Note: the PDK is modified. The flow below ran on ASAP7 with modified .lib files, in which the cells' delays, pin capacitances and power were randomly rescaled. The results are therefore not those of the original ASAP7. The other PDK files (.lef, .gds, wire RC) are unchanged.

## src/rtl/subterranean_lwc_segment_reader_if.sv

```systemverilog
// Stream bundle between the LWC input buffer, the segment reader and the Subterranean core.
// Latency: n/a (wires only).
// Backpressure: din uses valid/ready from the buffer; dout uses valid/ready from the core.
//
// Signals:
//   din, din_valid, din_ready          word stream from the input buffer
//   dout, dout_valid, dout_ready       data word stream towards the core
//   dout_size, dout_last, dout_eot     byte count and segment/text end flags of dout
// Modports:
//   master  the segment reader (drives din_ready and the dout side)
//   slave   the environment (buffer + core)
interface subterranean_lwc_segment_reader_if #(
   parameter int G_WIDTH = 32
);
   logic [G_WIDTH-1:0] din;
   logic               din_valid;
   logic               din_ready;
   logic [G_WIDTH-1:0] dout;
   logic               dout_valid;
   logic               dout_ready;
   logic [2:0]         dout_size;
   logic               dout_last;
   logic               dout_eot;

   modport master (
      input  din, din_valid, dout_ready,
      output din_ready, dout, dout_valid, dout_size, dout_last, dout_eot
   );

   modport slave (
      output din, din_valid, dout_ready,
      input  din_ready, dout, dout_valid, dout_size, dout_last, dout_eot
   );
endinterface

```

## src/rtl/subterranean_lwc_segment_reader.sv

```systemverilog
// Parses LWC segment headers and forwards the segment's data words with byte count and last/eot flags.
// Latency: data path is zero-latency pass-through; header fields and hdr_valid appear one cycle after acceptance.
// Backpressure: in data state din_ready follows dout_ready; headers are accepted whenever enabled.
//
// Ports:
//   clk, rstn          clock, asynchronous active-low reset
//   bus (master)       din/din_valid/din_ready in, dout/dout_valid/dout_ready/dout_size/dout_last/dout_eot out
//   enable             0 stalls both streams, state and byte counter hold
//   parser_rst         synchronous clear back to header parsing, wins over a same-cycle transfer
//   seg_*              fields of the most recently accepted header
//   hdr_valid          one-cycle pulse after a header is accepted
//   busy               1 while data words of a segment are outstanding
module subterranean_lwc_segment_reader #(
   parameter int G_WIDTH     = 32,
   parameter int G_LEN_WIDTH = 16
) (
   input  logic                            clk,
   input  logic                            rstn,
   subterranean_lwc_segment_reader_if.master bus,
   input  logic                            enable,
   input  logic                            parser_rst,
   output logic [3:0]                      seg_type,
   output logic                            seg_partial,
   output logic                            seg_eoi,
   output logic                            seg_eot,
   output logic                            seg_last,
   output logic [G_LEN_WIDTH-1:0]          seg_len,
   output logic                            hdr_valid,
   output logic                            busy
);

   typedef enum logic {
      S_HDR  = 1'b0,
      S_DATA = 1'b1
   } state_t;

   state_t                 state;
   logic [G_LEN_WIDTH-1:0] rem;        // bytes of the current segment not yet forwarded
   logic                   in_data;
   logic [2:0]             size_c;
   logic                   last_c;
   logic [G_WIDTH-1:0]     keep_mask;
   logic                   hdr_xfer;
   logic                   beat;

   assign in_data = (state == S_DATA);

   // Size and last are forced to 0 outside the data state so every output is 0 while idle/reset.
   assign size_c = !in_data                   ? 3'd0 :
                   (rem >= G_LEN_WIDTH'(4))   ? 3'd4 : rem[2:0];
   assign last_c = in_data && (rem <= G_LEN_WIDTH'(4));

   // Bytes are MSB-first: keep the top size_c bytes. size 0 gives an all-zero mask, size 4 all ones.
   assign keep_mask = ~({G_WIDTH{1'b1}} >> {size_c, 3'b000});

   assign bus.din_ready  = rstn & enable & (in_data ? bus.dout_ready : 1'b1);
   assign bus.dout_valid = enable & in_data & bus.din_valid;
   assign bus.dout       = bus.din & keep_mask;
   assign bus.dout_size  = size_c;
   assign bus.dout_last  = last_c;
   assign bus.dout_eot   = last_c & seg_eot;
   assign busy           = in_data;

   assign hdr_xfer = enable & ~in_data & bus.din_valid;
   assign beat     = bus.dout_valid & bus.dout_ready;

   always_ff @(posedge clk or negedge rstn) begin
      if (!rstn) begin
         state       <= S_HDR;
         rem         <= '0;
         seg_type    <= '0;
         seg_partial <= 1'b0;
         seg_eoi     <= 1'b0;
         seg_eot     <= 1'b0;
         seg_last    <= 1'b0;
         seg_len     <= '0;
         hdr_valid   <= 1'b0;
      end else if (parser_rst) begin
         // Any transfer handshaked in this cycle is dropped.
         state       <= S_HDR;
         rem         <= '0;
         seg_type    <= '0;
         seg_partial <= 1'b0;
         seg_eoi     <= 1'b0;
         seg_eot     <= 1'b0;
         seg_last    <= 1'b0;
         seg_len     <= '0;
         hdr_valid   <= 1'b0;
      end else begin
         hdr_valid <= 1'b0;
         if (state == S_HDR) begin
            if (hdr_xfer) begin
               seg_type    <= bus.din[31:28];
               seg_partial <= bus.din[27];
               seg_eoi     <= bus.din[26];
               seg_eot     <= bus.din[25];
               seg_last    <= bus.din[24];
               seg_len     <= bus.din[G_LEN_WIDTH-1:0];
               rem         <= bus.din[G_LEN_WIDTH-1:0];
               hdr_valid   <= 1'b1;
               // An empty segment has no data beats; the next word is another header.
               state       <= (bus.din[G_LEN_WIDTH-1:0] != '0) ? S_DATA : S_HDR;
            end
         end else begin
            if (beat) begin
               // size_c never exceeds rem, so this cannot wrap.
               rem <= rem - G_LEN_WIDTH'(size_c);
               if (last_c) begin
                  state <= S_HDR;
               end
            end
         end
      end
   end

endmodule
```

## src/flat_wrapper.sv

```systemverilog
// flat-port wrapper written by rule: the top's interface ports become plain ports
module subterranean_lwc_segment_reader_flat 
#(
   parameter int G_WIDTH     = 32,
   parameter int G_LEN_WIDTH = 16
)
  (clk, rstn, enable, parser_rst, seg_type, seg_partial, seg_eoi, seg_eot, seg_last, seg_len, hdr_valid, busy, bus_din, bus_din_valid, bus_dout_ready, bus_din_ready, bus_dout, bus_dout_valid, bus_dout_size, bus_dout_last, bus_dout_eot);
  subterranean_lwc_segment_reader_if #(.G_WIDTH(G_WIDTH)) bus_i ();
  input  logic clk;
  input  logic rstn;
  input  logic enable;
  input  logic parser_rst;
  output logic [3:0] seg_type;
  output logic seg_partial;
  output logic seg_eoi;
  output logic seg_eot;
  output logic seg_last;
  output logic [G_LEN_WIDTH-1:0] seg_len;
  output logic hdr_valid;
  output logic busy;
  input wire logic [$bits(bus_i.din)-1:0] bus_din;
  input wire logic [$bits(bus_i.din_valid)-1:0] bus_din_valid;
  input wire logic [$bits(bus_i.dout_ready)-1:0] bus_dout_ready;
  output wire logic [$bits(bus_i.din_ready)-1:0] bus_din_ready;
  output wire logic [$bits(bus_i.dout)-1:0] bus_dout;
  output wire logic [$bits(bus_i.dout_valid)-1:0] bus_dout_valid;
  output wire logic [$bits(bus_i.dout_size)-1:0] bus_dout_size;
  output wire logic [$bits(bus_i.dout_last)-1:0] bus_dout_last;
  output wire logic [$bits(bus_i.dout_eot)-1:0] bus_dout_eot;
  assign bus_i.din = bus_din;
  assign bus_i.din_valid = bus_din_valid;
  assign bus_i.dout_ready = bus_dout_ready;
  assign bus_din_ready = bus_i.din_ready;
  assign bus_dout = bus_i.dout;
  assign bus_dout_valid = bus_i.dout_valid;
  assign bus_dout_size = bus_i.dout_size;
  assign bus_dout_last = bus_i.dout_last;
  assign bus_dout_eot = bus_i.dout_eot;
  subterranean_lwc_segment_reader #(.G_WIDTH(G_WIDTH), .G_LEN_WIDTH(G_LEN_WIDTH)) u_core (.clk(clk), .rstn(rstn), .bus(bus_i), .enable(enable), .parser_rst(parser_rst), .seg_type(seg_type), .seg_partial(seg_partial), .seg_eoi(seg_eoi), .seg_eot(seg_eot), .seg_last(seg_last), .seg_len(seg_len), .hdr_valid(hdr_valid), .busy(busy));
endmodule
```

## config.mk

```make
export PLATFORM = asap7
export DESIGN_NAME = subterranean_lwc_segment_reader_flat
export DESIGN_NICKNAME = d
export VERILOG_FILES = /design/src/rtl/subterranean_lwc_segment_reader_if.sv /design/src/rtl/subterranean_lwc_segment_reader.sv /design/src/flat_wrapper.sv
export SDC_FILE = /design/constraint.sdc
export NUM_CORES = 1
export LEC_CHECK = 0
export BUFFER_PORTS_ARGS = -buffer_cell BUFx3_ASAP7_75t_R
export CELL_PAD_IN_SITES_DETAIL_PLACEMENT = 1
export CELL_PAD_IN_SITES_GLOBAL_PLACEMENT = 1
export CORE_MARGIN = 1.2
export CORE_UTILIZATION = 36
export CORNER = WC
export DETAILED_ROUTE_END_ITERATION = 10
export GPL_TIMING_DRIVEN = 1
export PLACE_DENSITY = 0.77
export SLEW_MARGIN = 20
export SYNTH_ARGS = -nofsm -noshare
export SYNTH_HDL_FRONTEND = slang
export SYNTH_SLANG_ARGS = --single-unit
export WC_NLDM_LIB_FILES = /design/modified/asap7sc7p5t_AO_RVT_SS_nldm_211120.lib /design/modified/asap7sc7p5t_INVBUF_RVT_SS_nldm_220122.lib /design/modified/asap7sc7p5t_OA_RVT_SS_nldm_211120.lib /design/modified/asap7sc7p5t_SIMPLE_RVT_SS_nldm_211120.lib /design/modified/asap7sc7p5t_SEQ_RVT_SS_nldm_220123.lib
```

## constraint.sdc

```tcl
# times in ps, capacitances in fF
create_clock -name clk -period 430 [get_ports clk]
set_input_delay 86 -clock clk [delete_from_list [all_inputs] [get_ports clk]]
set_output_delay 86 -clock clk [all_outputs]
set_load 0.5 [all_outputs]
```

## asap7_excerpts/config.mk

```make
# Excerpt of asap7/config.mk
# The design's config.mk overrides what is set with ?=.
export DONT_USE_CELLS          = *x1p*_ASAP7* *xp*_ASAP7*
export DONT_USE_CELLS          += SDF* ICG*
export MIN_ROUTING_LAYER       ?= M2
export MIN_CLK_ROUTING_LAYER   ?= M4
export MAX_ROUTING_LAYER       ?= M7
```

## asap7_excerpts/tech.lef

```lef
# Excerpt of asap7/lef/asap7_tech_1x_201209.lef
LAYER M2
  TYPE ROUTING ;
  DIRECTION HORIZONTAL ;
  WIDTH 0.018 ;
  PITCH 0.045 0.036 ;
END M2
LAYER M3
  TYPE ROUTING ;
  DIRECTION VERTICAL ;
  PITCH 0.036 ;
  WIDTH 0.018 ;
END M3
LAYER M4
  TYPE ROUTING ;
  DIRECTION HORIZONTAL ;
  PITCH 0.048 ;
  WIDTH 0.024 ;
END M4
LAYER M5
  TYPE ROUTING ;
  DIRECTION VERTICAL ;
  PITCH 0.048 ;
  WIDTH 0.024 ;
END M5
LAYER M6
  TYPE ROUTING ;
  DIRECTION HORIZONTAL ;
  PITCH 0.064 ;
  WIDTH 0.032 ;
END M6
LAYER M7
  TYPE ROUTING ;
  DIRECTION VERTICAL ;
  PITCH 0.064 ;
  WIDTH 0.032 ;
  TYPE ROUTING ;
  DIRECTION VERTICAL ;
END M7
# Excerpt of asap7/lef/asap7sc7p5t_28_R_1x_220121a.lef
SITE asap7sc7p5t
  CLASS CORE ;
  SIZE 0.054 BY 0.270 ;
END asap7sc7p5t
```

## asap7_excerpts/setRC.tcl

```tcl
# Excerpt of asap7/setRC.tcl
# Resistance in kohm and capacitance in fF, per um of wire. Final timing uses extracted values instead.
set_layer_rc -layer M2 -resistance 4.62311E-02 -capacitance 1.84542E-01
set_layer_rc -layer M3 -resistance 3.63251E-02 -capacitance 1.53955E-01
set_layer_rc -layer M4 -resistance 2.03083E-02 -capacitance 1.89434E-01
set_layer_rc -layer M5 -resistance 1.93005E-02 -capacitance 1.71593E-01
set_layer_rc -layer M6 -resistance 1.18619E-02 -capacitance 1.76146E-01
set_layer_rc -layer M7 -resistance 1.25311E-02 -capacitance 1.47030E-01
set_wire_rc -signal -resistance 3.23151E-02 -capacitance 1.73323E-01
set_wire_rc -clock -resistance 5.13971E-02 -capacitance 1.44549E-01
```

## asap7_excerpts/modified/cells.lib

```liberty
/* modified .lib (not the original values) */
/* An excerpt, not the whole library; the values are the modified ones that the flow read. Cells:
   for some kinds of gate, the type with the most total area after synthesis. Some cells of the
   worst setup path after synthesis are included. Delay tables are given for some arcs of that path,
   cut to the rows and columns near its slews and loads. Where several tables fit an arc's edges,
   the slowest sets its delay; tables that set no delay on this path are left out. The other tables
   are samples, cut to their first index points. All files have the units and conditions of the
   first. Other cells, attributes and tables are omitted. */
/* /design/modified/asap7sc7p5t_AO_RVT_SS_nldm_211120.lib (modified) */
library (asap7sc7p5t_AO_RVT_SS_nldm_211120) {
  delay_model : table_lookup;
  capacitive_load_unit (1,ff);
  leakage_power_unit : "1pW";
  time_unit : "1ps";
  voltage_unit : "1V";
  nom_voltage : 0.63;
  lu_table_template (delay_template_7x7_x1) {
    variable_1 : input_net_transition;
    variable_2 : total_output_net_capacitance;
  }
  power_lut_template (power_template_7x7_x1) {
    variable_1 : input_transition_time;
    variable_2 : total_output_net_capacitance;
  }
  cell (AO21x1_ASAP7_75t_R) {
    area : 0.08748;
    pin (Y) {
      direction : output;
      function : "(A1 * A2) + (B)";
      timing () {
        related_pin : "B";
        timing_sense : positive_unate;
        timing_type : combinational;
        when : "(!A1 * A2)";
        cell_fall (delay_template_7x7_x1) {
          index_1 ("20, 40, 80");
          index_2 ("2.88, 5.76");
          values ( \
            "29.9046, 39.0357", \
            "32.8873, 42.0274", \
            "37.5918, 46.8607" \
          );
        }
      }
    }
    pin (A1) {
      direction : input;
      capacitance : 0.524796;
    }
    pin (A2) {
      direction : input;
      capacitance : 0.538817;
    }
    pin (B) {
      direction : input;
      capacitance : 0.539724;
    }
  }
  cell (AO22x1_ASAP7_75t_R) {
    area : 0.13122;
    leakage_power () {
      value : 1736.64;
    }
    pin (Y) {
      direction : output;
      function : "(A1 * A2) + (B1 * B2)";
      internal_power () {
        related_pin : "B2";
        when : "(!A1 * !A2 * B1)";
        rise_power (power_template_7x7_x1) {
          index_1 ("5, 10");
          index_2 ("0.72, 1.44, 2.88");
          values ( \
            "0.0663961, 0.0688728, 0.0710168", \
            "0.0651421, 0.0674671, 0.0696458" \
          );
        }
      }
    }
    pin (A1) {
      direction : input;
      capacitance : 0.354363;
    }
    pin (A2) {
      direction : input;
      capacitance : 0.388293;
    }
    pin (B1) {
      direction : input;
      capacitance : 0.377206;
    }
    pin (B2) {
      direction : input;
      capacitance : 0.403289;
    }
  }
}
/* /design/modified/asap7sc7p5t_INVBUF_RVT_SS_nldm_220122.lib (modified) */
library (asap7sc7p5t_INVBUF_RVT_SS_nldm_211120) {
  lu_table_template (delay_template_7x7_x1) {
    variable_1 : input_net_transition;
    variable_2 : total_output_net_capacitance;
  }
  cell (BUFx2_ASAP7_75t_R) {
    area : 0.0729;
    leakage_power () {
      value : 2131.07;
    }
    pin (Y) {
      direction : output;
      function : "A";
    }
    pin (A) {
      direction : input;
      capacitance : 0.7091;
    }
  }
  cell (BUFx3_ASAP7_75t_R) {
    area : 0.08748;
    pin (Y) {
      direction : output;
      function : "A";
      timing () {
        related_pin : "A";
        timing_sense : positive_unate;
        timing_type : combinational;
        cell_rise (delay_template_7x7_x1) {
          index_1 ("10, 20, 40, 80");
          index_2 ("2.88, 5.76");
          values ( \
            "19.5435, 24.3704", \
            "22.2315, 27.0518", \
            "27.0904, 31.889", \
            "34.1879, 39.1133" \
          );
        }
      }
    }
    pin (A) {
      direction : input;
      capacitance : 0.82279;
    }
  }
  cell (INVx1_ASAP7_75t_R) {
    area : 0.04374;
    leakage_power () {
      value : 530.369;
    }
    pin (Y) {
      direction : output;
      function : "!A";
      timing () {
        related_pin : "A";
        timing_sense : negative_unate;
        timing_type : combinational;
        cell_rise (delay_template_7x7_x1) {
          index_1 ("5, 10");
          index_2 ("0.72, 1.44");
          values ( \
            "9.14115, 13.4534", \
            "10.7691, 15.1111" \
          );
        }
      }
    }
    pin (A) {
      direction : input;
      capacitance : 0.71767;
    }
  }
}
/* /design/modified/asap7sc7p5t_OA_RVT_SS_nldm_211120.lib (modified) */
library (asap7sc7p5t_OA_RVT_SS_nldm_211120) {
  lu_table_template (delay_template_7x7_x1) {
    variable_1 : input_net_transition;
    variable_2 : total_output_net_capacitance;
  }
  cell (OAI21x1_ASAP7_75t_R) {
    area : 0.11664;
    leakage_power () {
      value : 1317.35;
    }
    pin (Y) {
      direction : output;
      function : "(!A1 * !A2) + (!B)";
      timing () {
        related_pin : "A1";
        timing_sense : negative_unate;
        timing_type : combinational;
        cell_rise (delay_template_7x7_x1) {
          index_1 ("5, 10, 20");
          index_2 ("0.72, 1.44, 2.88");
          values ( \
            "17.8323, 23.3502, 34.2166", \
            "19.497, 24.9887, 35.9332", \
            "23.0671, 28.5726, 39.5372" \
          );
        }
      }
    }
    pin (A1) {
      direction : input;
      capacitance : 1.20304;
    }
    pin (A2) {
      direction : input;
      capacitance : 1.02301;
    }
    pin (B) {
      direction : input;
      capacitance : 1.36605;
    }
  }
}
/* /design/modified/asap7sc7p5t_SIMPLE_RVT_SS_nldm_211120.lib (modified) */
library (asap7sc7p5t_SIMPLE_RVT_SS_nldm_211120) {
  lu_table_template (delay_template_7x7_x1) {
    variable_1 : input_net_transition;
    variable_2 : total_output_net_capacitance;
  }
  power_lut_template (power_template_7x7_x1) {
    variable_1 : input_transition_time;
    variable_2 : total_output_net_capacitance;
  }
  cell (AND2x2_ASAP7_75t_R) {
    area : 0.08748;
    leakage_power () {
      value : 1400.25;
    }
    pin (Y) {
      direction : output;
      function : "(A * B)";
      internal_power () {
        related_pin : "B";
        rise_power (power_template_7x7_x1) {
          index_1 ("5, 10, 20");
          index_2 ("1.44, 2.88, 5.76");
          values ( \
            "0.111078, 0.115918, 0.120217", \
            "0.10972, 0.114239, 0.118655", \
            "0.106879, 0.111065, 0.115234" \
          );
        }
      }
    }
    pin (A) {
      direction : input;
      capacitance : 0.447496;
    }
    pin (B) {
      direction : input;
      capacitance : 0.490388;
    }
  }
  cell (AND4x1_ASAP7_75t_R) {
    area : 0.10206;
    pin (Y) {
      direction : output;
      function : "(A * B * C * D)";
      timing () {
        related_pin : "C";
        timing_sense : positive_unate;
        timing_type : combinational;
        cell_rise (delay_template_7x7_x1) {
          index_1 ("80, 160");
          index_2 ("0.72, 1.44, 2.88");
          values ( \
            "69.5945, 77.7913, 91.6052", \
            "82.6546, 91.1649, 105.148" \
          );
        }
      }
      timing () {
        related_pin : "D";
        timing_sense : positive_unate;
        timing_type : combinational;
        cell_rise (delay_template_7x7_x1) {
          index_1 ("20, 40");
          index_2 ("1.44, 2.88");
          values ( \
            "65.1242, 78.6345", \
            "69.2182, 82.6877" \
          );
        }
      }
    }
    pin (A) {
      direction : input;
      capacitance : 0.553061;
    }
    pin (B) {
      direction : input;
      capacitance : 0.510941;
    }
    pin (C) {
      direction : input;
      capacitance : 0.507309;
    }
    pin (D) {
      direction : input;
      capacitance : 0.526481;
    }
  }
  cell (NAND3x1_ASAP7_75t_R) {
    area : 0.16038;
    leakage_power () {
      value : 1297.44;
    }
    pin (Y) {
      direction : output;
      function : "(!A) + (!B) + (!C)";
      timing () {
        related_pin : "A";
        timing_sense : negative_unate;
        timing_type : combinational;
        cell_rise (delay_template_7x7_x1) {
          index_1 ("5, 10");
          index_2 ("0.72, 1.44, 2.88");
          values ( \
            "13.0913, 17.7579, 26.3976", \
            "14.4371, 19.0241, 27.9327" \
          );
        }
      }
    }
    pin (A) {
      direction : input;
      capacitance : 1.55484;
    }
    pin (B) {
      direction : input;
      capacitance : 1.51073;
    }
    pin (C) {
      direction : input;
      capacitance : 1.44387;
    }
  }
  cell (NOR2x1_ASAP7_75t_R) {
    area : 0.08748;
    leakage_power () {
      value : 1447.21;
    }
    pin (Y) {
      direction : output;
      function : "(!A * !B)";
      timing () {
        related_pin : "B";
        timing_sense : negative_unate;
        timing_type : combinational;
        cell_fall (delay_template_7x7_x1) {
          index_1 ("40, 80, 160");
          index_2 ("0.72, 1.44");
          values ( \
            "20.1857, 25.2857", \
            "27.336, 34.5163", \
            "37.6699, 47.4639" \
          );
        }
      }
    }
    pin (A) {
      direction : input;
      capacitance : 0.864989;
    }
    pin (B) {
      direction : input;
      capacitance : 0.879202;
    }
  }
  cell (OR5x1_ASAP7_75t_R) {
    area : 0.11664;
    leakage_power () {
      value : 645.99;
    }
    pin (Y) {
      direction : output;
      function : "(A) + (B) + (C) + (D) + (E)";
      timing () {
        related_pin : "A";
        timing_sense : positive_unate;
        timing_type : combinational;
        cell_rise (delay_template_7x7_x1) {
          index_1 ("5, 10, 20");
          index_2 ("0.72, 1.44, 2.88");
          values ( \
            "16.8581, 20.4735, 27.2274", \
            "18.1342, 21.7529, 28.5153", \
            "20.8188, 24.4195, 31.185" \
          );
        }
      }
    }
    pin (A) {
      direction : input;
      capacitance : 0.492719;
    }
    pin (B) {
      direction : input;
      capacitance : 0.443434;
    }
    pin (C) {
      direction : input;
      capacitance : 0.441858;
    }
    pin (D) {
      direction : input;
      capacitance : 0.443163;
    }
    pin (E) {
      direction : input;
      capacitance : 0.481103;
    }
  }
  cell (TIEHIx1_ASAP7_75t_R) {
    area : 0.04374;
    leakage_power () {
      value : 1.04952;
    }
    pin (H) {
      direction : output;
      function : "1";
    }
  }
}
/* /design/modified/asap7sc7p5t_SEQ_RVT_SS_nldm_220123.lib (modified) */
library (asap7sc7p5t_SEQ_RVT_SS_nldm_220123) {
  lu_table_template (delay_template_7x7) {
    variable_1 : input_net_transition;
    variable_2 : total_output_net_capacitance;
  }
  power_lut_template (passive_power_template_7x1) {
    variable_1 : input_transition_time;
  }
  cell (DFFASRHQNx1_ASAP7_75t_R) {
    area : 0.37908;
    leakage_power () {
      value : 2202.41;
    }
    pin (QN) {
      direction : output;
      function : "IQN";
      timing () {
        related_pin : "CLK";
        timing_sense : non_unate;
        timing_type : rising_edge;
        cell_rise (delay_template_7x7) {
          index_1 ("5, 10");
          index_2 ("2.88, 5.76, 11.52");
          values ( \
            "95.0839, 116.952, 154.969", \
            "96.8997, 118.767, 156.787" \
          );
        }
      }
    }
    pin (CLK) {
      direction : input;
      capacitance : 0.48606;
      internal_power () {
        when : "(!D * !RESETN * !SETN * !QN)";
        rise_power (passive_power_template_7x1) {
          index_1 ("5, 10, 20");
          values ( \
            "0.152833, 0.151701, 0.149908" \
          );
        }
      }
    }
    pin (D) {
      direction : input;
      capacitance : 0.591148;
    }
    pin (RESETN) {
      direction : input;
      capacitance : 0.788508;
    }
    pin (SETN) {
      direction : input;
      capacitance : 1.14958;
    }
    ff (IQN,IQNN) {
      clear : "!SETN";
      clocked_on : "CLK";
      next_state : "!D";
      preset : "!RESETN";
    }
  }
}
```

(results with the modified .lib)
==> After elaboration in Yosys (flattened, before gate mapping) <==
Index checks and enable logic that the tools add are counted.
{ "word_totals": {"register_bits": 42, "input_bits": 38, "elab_cells": 65} }
{ "op_classes": {"addsub": 1, "n_lt_le_gt_ge": 2, "eq_ne": 2, "shift": 1, "mux": 33, "n_bitwise": 11, "reduce_logical": 6} }
{ "ops": {"columns": ["operator", "n"], "rows": [
  ["2-to-1 mux 16 bit", 6],
  ["AND 32 bit", 1],
  ["inverter 32 bit", 1],
  ["right shift 32 x 6 -> 32 bit, first input constant", 1],
  ["2-to-1 mux 1 bit", 22],
  ["greater-or-equal comparator 16 x 3 -> 1 bit, second input constant", 1],
  ["less-or-equal comparator 16 x 3 -> 1 bit, second input constant", 1],
  ["nonzero test 16 bit", 1],
  ["subtractor 16 x 3 -> 16 bit", 1],
  ["2-to-1 mux 4 bit", 3],
  ["AND 1 bit", 8],
  ["2-to-1 mux 3 bit", 2],
  ["AND reduction 2 bit", 2],
  ["inequality test 3 bit, second input constant", 1],
  ["nonzero test 3 bit", 1],
  ["inequality test 2 bit, second input constant", 1],
  ["nonzero test 2 bit", 1],
  ["logical AND 1 bit", 1],
  ["inverter 1 bit", 1]
]} }

==> Depth between registers and ports, before layout <==
{ "logic_depth": {"depth_word": 7, "mapped_depth": 8, "ltp_nobuf": 5} }

==> Least setup slack after synthesis <==
OpenSTA, ideal clock, no wires.
{ "synth_path": {"path_kind": "reg-to-output", "from": "register u_core.rem[13]", "to": "output bus_dout[10]", "t_arrival_ps": 376.5, "required_time_ps": 344.0, "setup_slack_ps": -32.5, "stages_incl_launch_ff": 7, "cell_sequence": "DFFASRHQNx1 > AND4x1 > BUFx3 > AND4x1 > NOR2x1 > AO21x1 > AND2x2"} }
{ "synth_via": {"elab_chain_cells": 6} }
{ "synth_lines": {"columns": ["element", "line_no", "text"], "rows": [
  ["start, declared", "subterranean_lwc_segment_reader.sv:38", "logic [G_LEN_WIDTH-1:0] rem;"],
  ["start signal, assigned", "subterranean_lwc_segment_reader.sv:99", "rem <= bus.din[G_LEN_WIDTH-1:0];"],
  ["start signal, assigned", "subterranean_lwc_segment_reader.sv:107", "rem <= rem - G_LEN_WIDTH'(size_c);"],
  ["greater-or-equal comparator 16 x 3 -> 1 bit", "subterranean_lwc_segment_reader.sv:50", "(rem >= G_LEN_WIDTH'(4)) ? 3'd4 : rem[2:0];"],
  ["2-to-1 mux 3 bit", "subterranean_lwc_segment_reader.sv:50", null],
  ["2-to-1 mux 3 bit", "subterranean_lwc_segment_reader.sv:49", "assign size_c = !in_data ? 3'd0 :"],
  ["right shift 32 x 6 -> 32 bit", "subterranean_lwc_segment_reader.sv:54", "assign keep_mask = ~({G_WIDTH{1'b1}} >> {size_c, 3'b000});"],
  ["inverter 32 bit", "subterranean_lwc_segment_reader.sv:54", null],
  ["AND 32 bit", "subterranean_lwc_segment_reader.sv:58", "assign bus.dout = bus.din & keep_mask;"],
  ["end, declared", "flat_wrapper.sv:25", "output wire logic [$bits(bus_i.dout)-1:0] bus_dout;"]
]} }
Every way passes these cells.

==> Final worst setup path <==
{ "layout_path": {"from": "register u_core.rem[12]", "to": "output bus_dout[31]"} }
Same word-level chain as after synthesis.

==> Use of the excerpt's cells after synthesis <==
{ "synth_cells_by_type": {"columns": ["cell", "n", "area_um2"], "rows": [
  ["DFFASRHQNx1", 42, 15.921],
  ["AO22x1", 21, 2.756],
  ["AND2x2", 28, 2.449],
  ["INVx1", 40, 1.750],
  ["BUFx2", 22, 1.604],
  ["AO21x1", 15, 1.312],
  ["OAI21x1", 10, 1.166],
  ["AND4x1", 7, 0.714],
  ["NAND3x1", 4, 0.642],
  ["NOR2x1", 7, 0.612],
  ["OR5x1", 3, 0.350],
  ["BUFx3", 3, 0.262],
  ["TIEHIx1", 1, 0.044],
  ["other types (19)", 76, 8.952],
  ["all cells", 279, 38.535]
]} }

==> Worst setup path after synthesis, arc by arc <==
OpenSTA, ideal clock, no wires.
{ "synth_launch": {"path_kind": "reg-to-output", "launch_clk_at_ps": 0.0} }
{ "synth_path_arcs": {"columns": ["cell", "arc", "edges", "in_slew_ps", "fanout", "output_load_fF", "cell_delay_ps"], "rows": [
  ["DFFASRHQNx1", "CLK->QN", "rise->rise", 0.0, 5, 4.51, 105.7],
  ["AND4x1", "C->Y", "rise->rise", 82.4, 1, 0.82, 71.2],
  ["BUFx3", "A->Y", "rise->rise", 32.0, 6, 5.48, 29.5],
  ["AND4x1", "D->Y", "rise->rise", 23.3, 2, 1.78, 69.0],
  ["NOR2x1", "B->Y", "rise->fall", 46.7, 2, 1.25, 25.4],
  ["AO21x1", "B->Y", "fall->fall", 26.7, 8, 3.92, 34.2],
  ["AND2x2", "B->Y", "fall->fall", 28.7, 1, 0.50, 41.6]
]} }
{ "synth_capture": {"t_arrival_ps": 376.5, "required_time_ps": 344.0, "setup_slack_ps": -32.5} }

(results with the modified .lib)
==> qor_table.md <==
| Quantity | This run |
|---|---|
| Worst Path Max Fanout | 8 |
| Top cells by area, synth | DFFASRHQNx1 (41%), AO22x1 (7.2%), AND2x2 (6.4%) |
| Worst slew margin | 0.255 |
| Synth warnings | 1 |
| Number of remaining DRC errors | 0 |
| Count of final setup violators | 37 |
| Wire length on M3 | 609 um |
| Wl on M2 | 418 um |
| Hold Violations, Final | 0 |
| Number of buffers added to fix hold violations after cts | 0 |
| Min Tclk post-route | 548 ps |
| Clock latency at the later pin of the worst-skew pair | 65 ps |
| Average footprint of a synthesized cell | 0.138 um^2 |
| Share of synthesized flip-flops with an asynchronous set or reset | 1.00 |
| Share of the cycle needed by the critical path after routing | 1.27 |
| Number of buffers added by the clock tree synthesis step | 5 |
| Worst clock skew | 7.56 ps |
| Die boundary width | 12.7 um |
| Number of global-route vias before repair | 3,304 |
| Largest buffer count on any clock path | 2 |
| Start-to-end type of the worst setup path | flop to output port |
| Post-synthesis register bit count | 42 |
| Floorplan die area | 162 um^2 |
| Top cell type's share of synthesized area | 0.413 |
| Class of the most critical hold timing path | input port to flop |
| Synthesized netlist cell count | 279 |
| Vertical die dimension | 12.7 um |
| Measured slew at the worst slew-check pin | 239 ps |
| First-pass GRT wire length | 1.79 mm |
| Worst Setup Start Kind | flop |
| Sum of overflow across all layers after global routing | 0 |
| RSZ-0062 raised after global routing | true |
| Data required time at the worst endpoint | 344 ps |
| Number of cells after detailed placement | 511 |
| Leading cell type by number of instances after synthesis | DFFASRHQNx1 |
| Avg WL per Cell | 2.25 um |
| Highest ir drop seen on vdd | 1.25 mV |
| Total core area | 102 um^2 |
| TritonRoute pass-1 iters | 4 |
| Final Core Density | 0.544 |
| GRT Resource Usage Total | 0.0866 |
| Pwr dens | 3430 nW/um^2 |
| Final cell count without fillers | 528 |
| Final setup slack of the worst path | -118 ps |
| CTS H-tree lvls | 2 |
| Top-Level Pins | 103 |
| Fmax | 1830 MHz |
| Count of nets after finishing | 491 |
| Number of vias in the routed layout | 3,461 |
| Largest net degree at the start of global routing | 43 |
| Wire length on M4 | 115 um |
| Share of post-route cells with drive strength above 1 | 0.489 |
| TritonCTS clock tree | done |
| Reported max-cap violation count | 0 |
| Category of the worst setup path capture point | output port |
| Wire length after detailed routing | 1.19 mm |
| Core Rows | 37 |
| TritonCTS Sinks | 42 |
| HPWL reported at the end of detailed placement | 929 um |
| Synth cell types | 32 |
| 1st-iter DRT viols | 104 |
| Leading register cell type out of synthesis | DFFASRHQNx1 |
| N_diodes | 0 |
| Starting utilization of the core area | 0.376 |
| Synthesis-to-layout area growth | 44.6% |
| Number of nets with antenna violations after detailed routing | 0 |
| Routability congestion estimate from global placement | 0.577 |
| Outcome | complete, but fails checks |
| Routed via count divided by cell count | 6.55 |
| Number of max-slew violations in the final report | 0 |
| Crit path arrival time | 462 ps |
| Buffers added on ports | 102 |
| Pleak | 685 nW |
| Largest area contributor in the netlist | DFFASRHQNx1 |
| Clk pin slew, worst setup/hold paths | 52 ps |
| Area of the mapped netlist | 38.5 um^2 |
| Cell types with the highest counts after synthesis | DFFASRHQNx1 (42), INVx1 (40), AND2x2 (28), BUFx2 (22), AO22x1 (21) |
| Violated checks | negative setup slack |
| Sequential cell area fraction in the yosys report | 0.413 |
| Clock root buffer | BUFx2 |
## metal layers
metal	GRT usage	share of wire	vias up
M5	0.0279	0.039	0
M3	0.182	0.51	223
M4	0.0348	0.097	58
M2	0.177	0.35	1910
M1	-	-	1270
M6	0	0	0
M7	0	0	-
## final timing paths
path	from	endpoint	slack, ps	cells past startpoint
max in group asynchronous	rstn	u_core.seg_type[1]	299	2
worst min-delay path	bus_din[28]	u_core.seg_type[0]	24	2
min in group asynchronous	rstn	u_core.rem[4]	65	2
worst max register to register	u_core.rem[4]	u_core.rem[12]	5	7
worst min register to register	u_core.seg_len[10]	u_core.seg_len[10]	87	2
worst max-delay path	u_core.rem[12]	bus_dout[31]	-118	7
## cells in the final DEF, fill, tap and decap left out, types with 2 or more instances in the layout
cell         count
OR4x1            2
OA211x2          3
AND4x1           5
AND4x2           3
BUFx6f           3
OR2x2            2
AO32x1          12
OR5x1            3
NAND3x1          3
OA22x2           2
AND3x1          12
DFFASRHQNx1     42
BUFx5            2
TIEHIx1         42
OAI21x1         10
AND2x4          32
NOR2x1           7
AND2x2           6
BUFx3          113
OA21x2           8
NAND2x1          4
AND5x1           2
AOI21x1          6
AND3x4           2
AO22x1          21
OAI22x1          2
OR3x1            3
INVx1           40
BUFx2           38
AO21x1          14
## flip-flops by register name, indices dropped and copies added (netlist names)
register	flops
u_core.hdr_valid	1
u_core.seg_eoi	1
u_core.seg_last	1
u_core.seg_type	4
u_core.seg_eot	1
u_core.seg_partial	1
u_core.rem	16
u_core.busy	1
u_core.seg_len	16
## power breakdown
| part | internal [W] | total, W | switching, W |
|---|---|---|---|
| Clock | 0.00000923 | 0.0000449 | 0.0000357 |
| Combinational | 0.0000420 | 0.0000958 | 0.0000532 |
| Sequential | 0.0000468 | 0.0000502 | 0.00000330 |
| Total | 0.0000980 | 0.000191 | 0.0000922 |
## kinds of logic (layout without fill, tap and decap cells)
family / count (synthesis) / count (layout) / synth area share
buffers and inverters: 65 / 199 / 0.0938
other: 1 / 42 / 0.00114
AOI/OAI and AO/OA: 81 / 81 / 0.243
and+or+nand+nor: 90 / 90 / 0.249
DFF: 42 / 42 / 0.413
## through the flow
step	total power [W]	setup WS (ps)	setup TNS, ps	hold slack [ps]	area [um^2]
after detailed placement	0.000140	-44.8	-1253	88.4	53.1
after global placement	0.000138	-35.1	-887	88.3	53.1
final	0.000191	-118	-3896	24.2	55.7
after global routing	0.000199	-131	-4474	18.8	55.7
after CTS	0.000188	-114	-3819	22.4	55.1
after floorplan	0.000106	-29.7	-743	58.3	40.8
## cell type report
cell class	instances	area, um^2
multi-input cells	171	20.5
tie cells	42	1.84
flip-flops and latches	42	15.9
repair buffers	151	13.0
well taps	74	2.16
clock inverters	2	0.160
inverters	40	1.75
fillers	770	46.8
clock buffers	6	0.437
## timing repair
action / in CTS / in global routing
resized for setup: 24 / 11
pin swaps: 7 / 10
endpoints found under the setup margin: 41 / 63
gates cloned: 0 / 1
setup buffers: 4 / 6
## worst max-delay path, cell delays in order, from the launching register on
cell and delay [ps]:
DFFASRHQNx1 99, AND4x1 77, BUFx3 28, AND3x4 52, AND3x4 55, OR2x6 30
AND2x4 36, BUFx3 16
(Power assumes the default switching activity.)
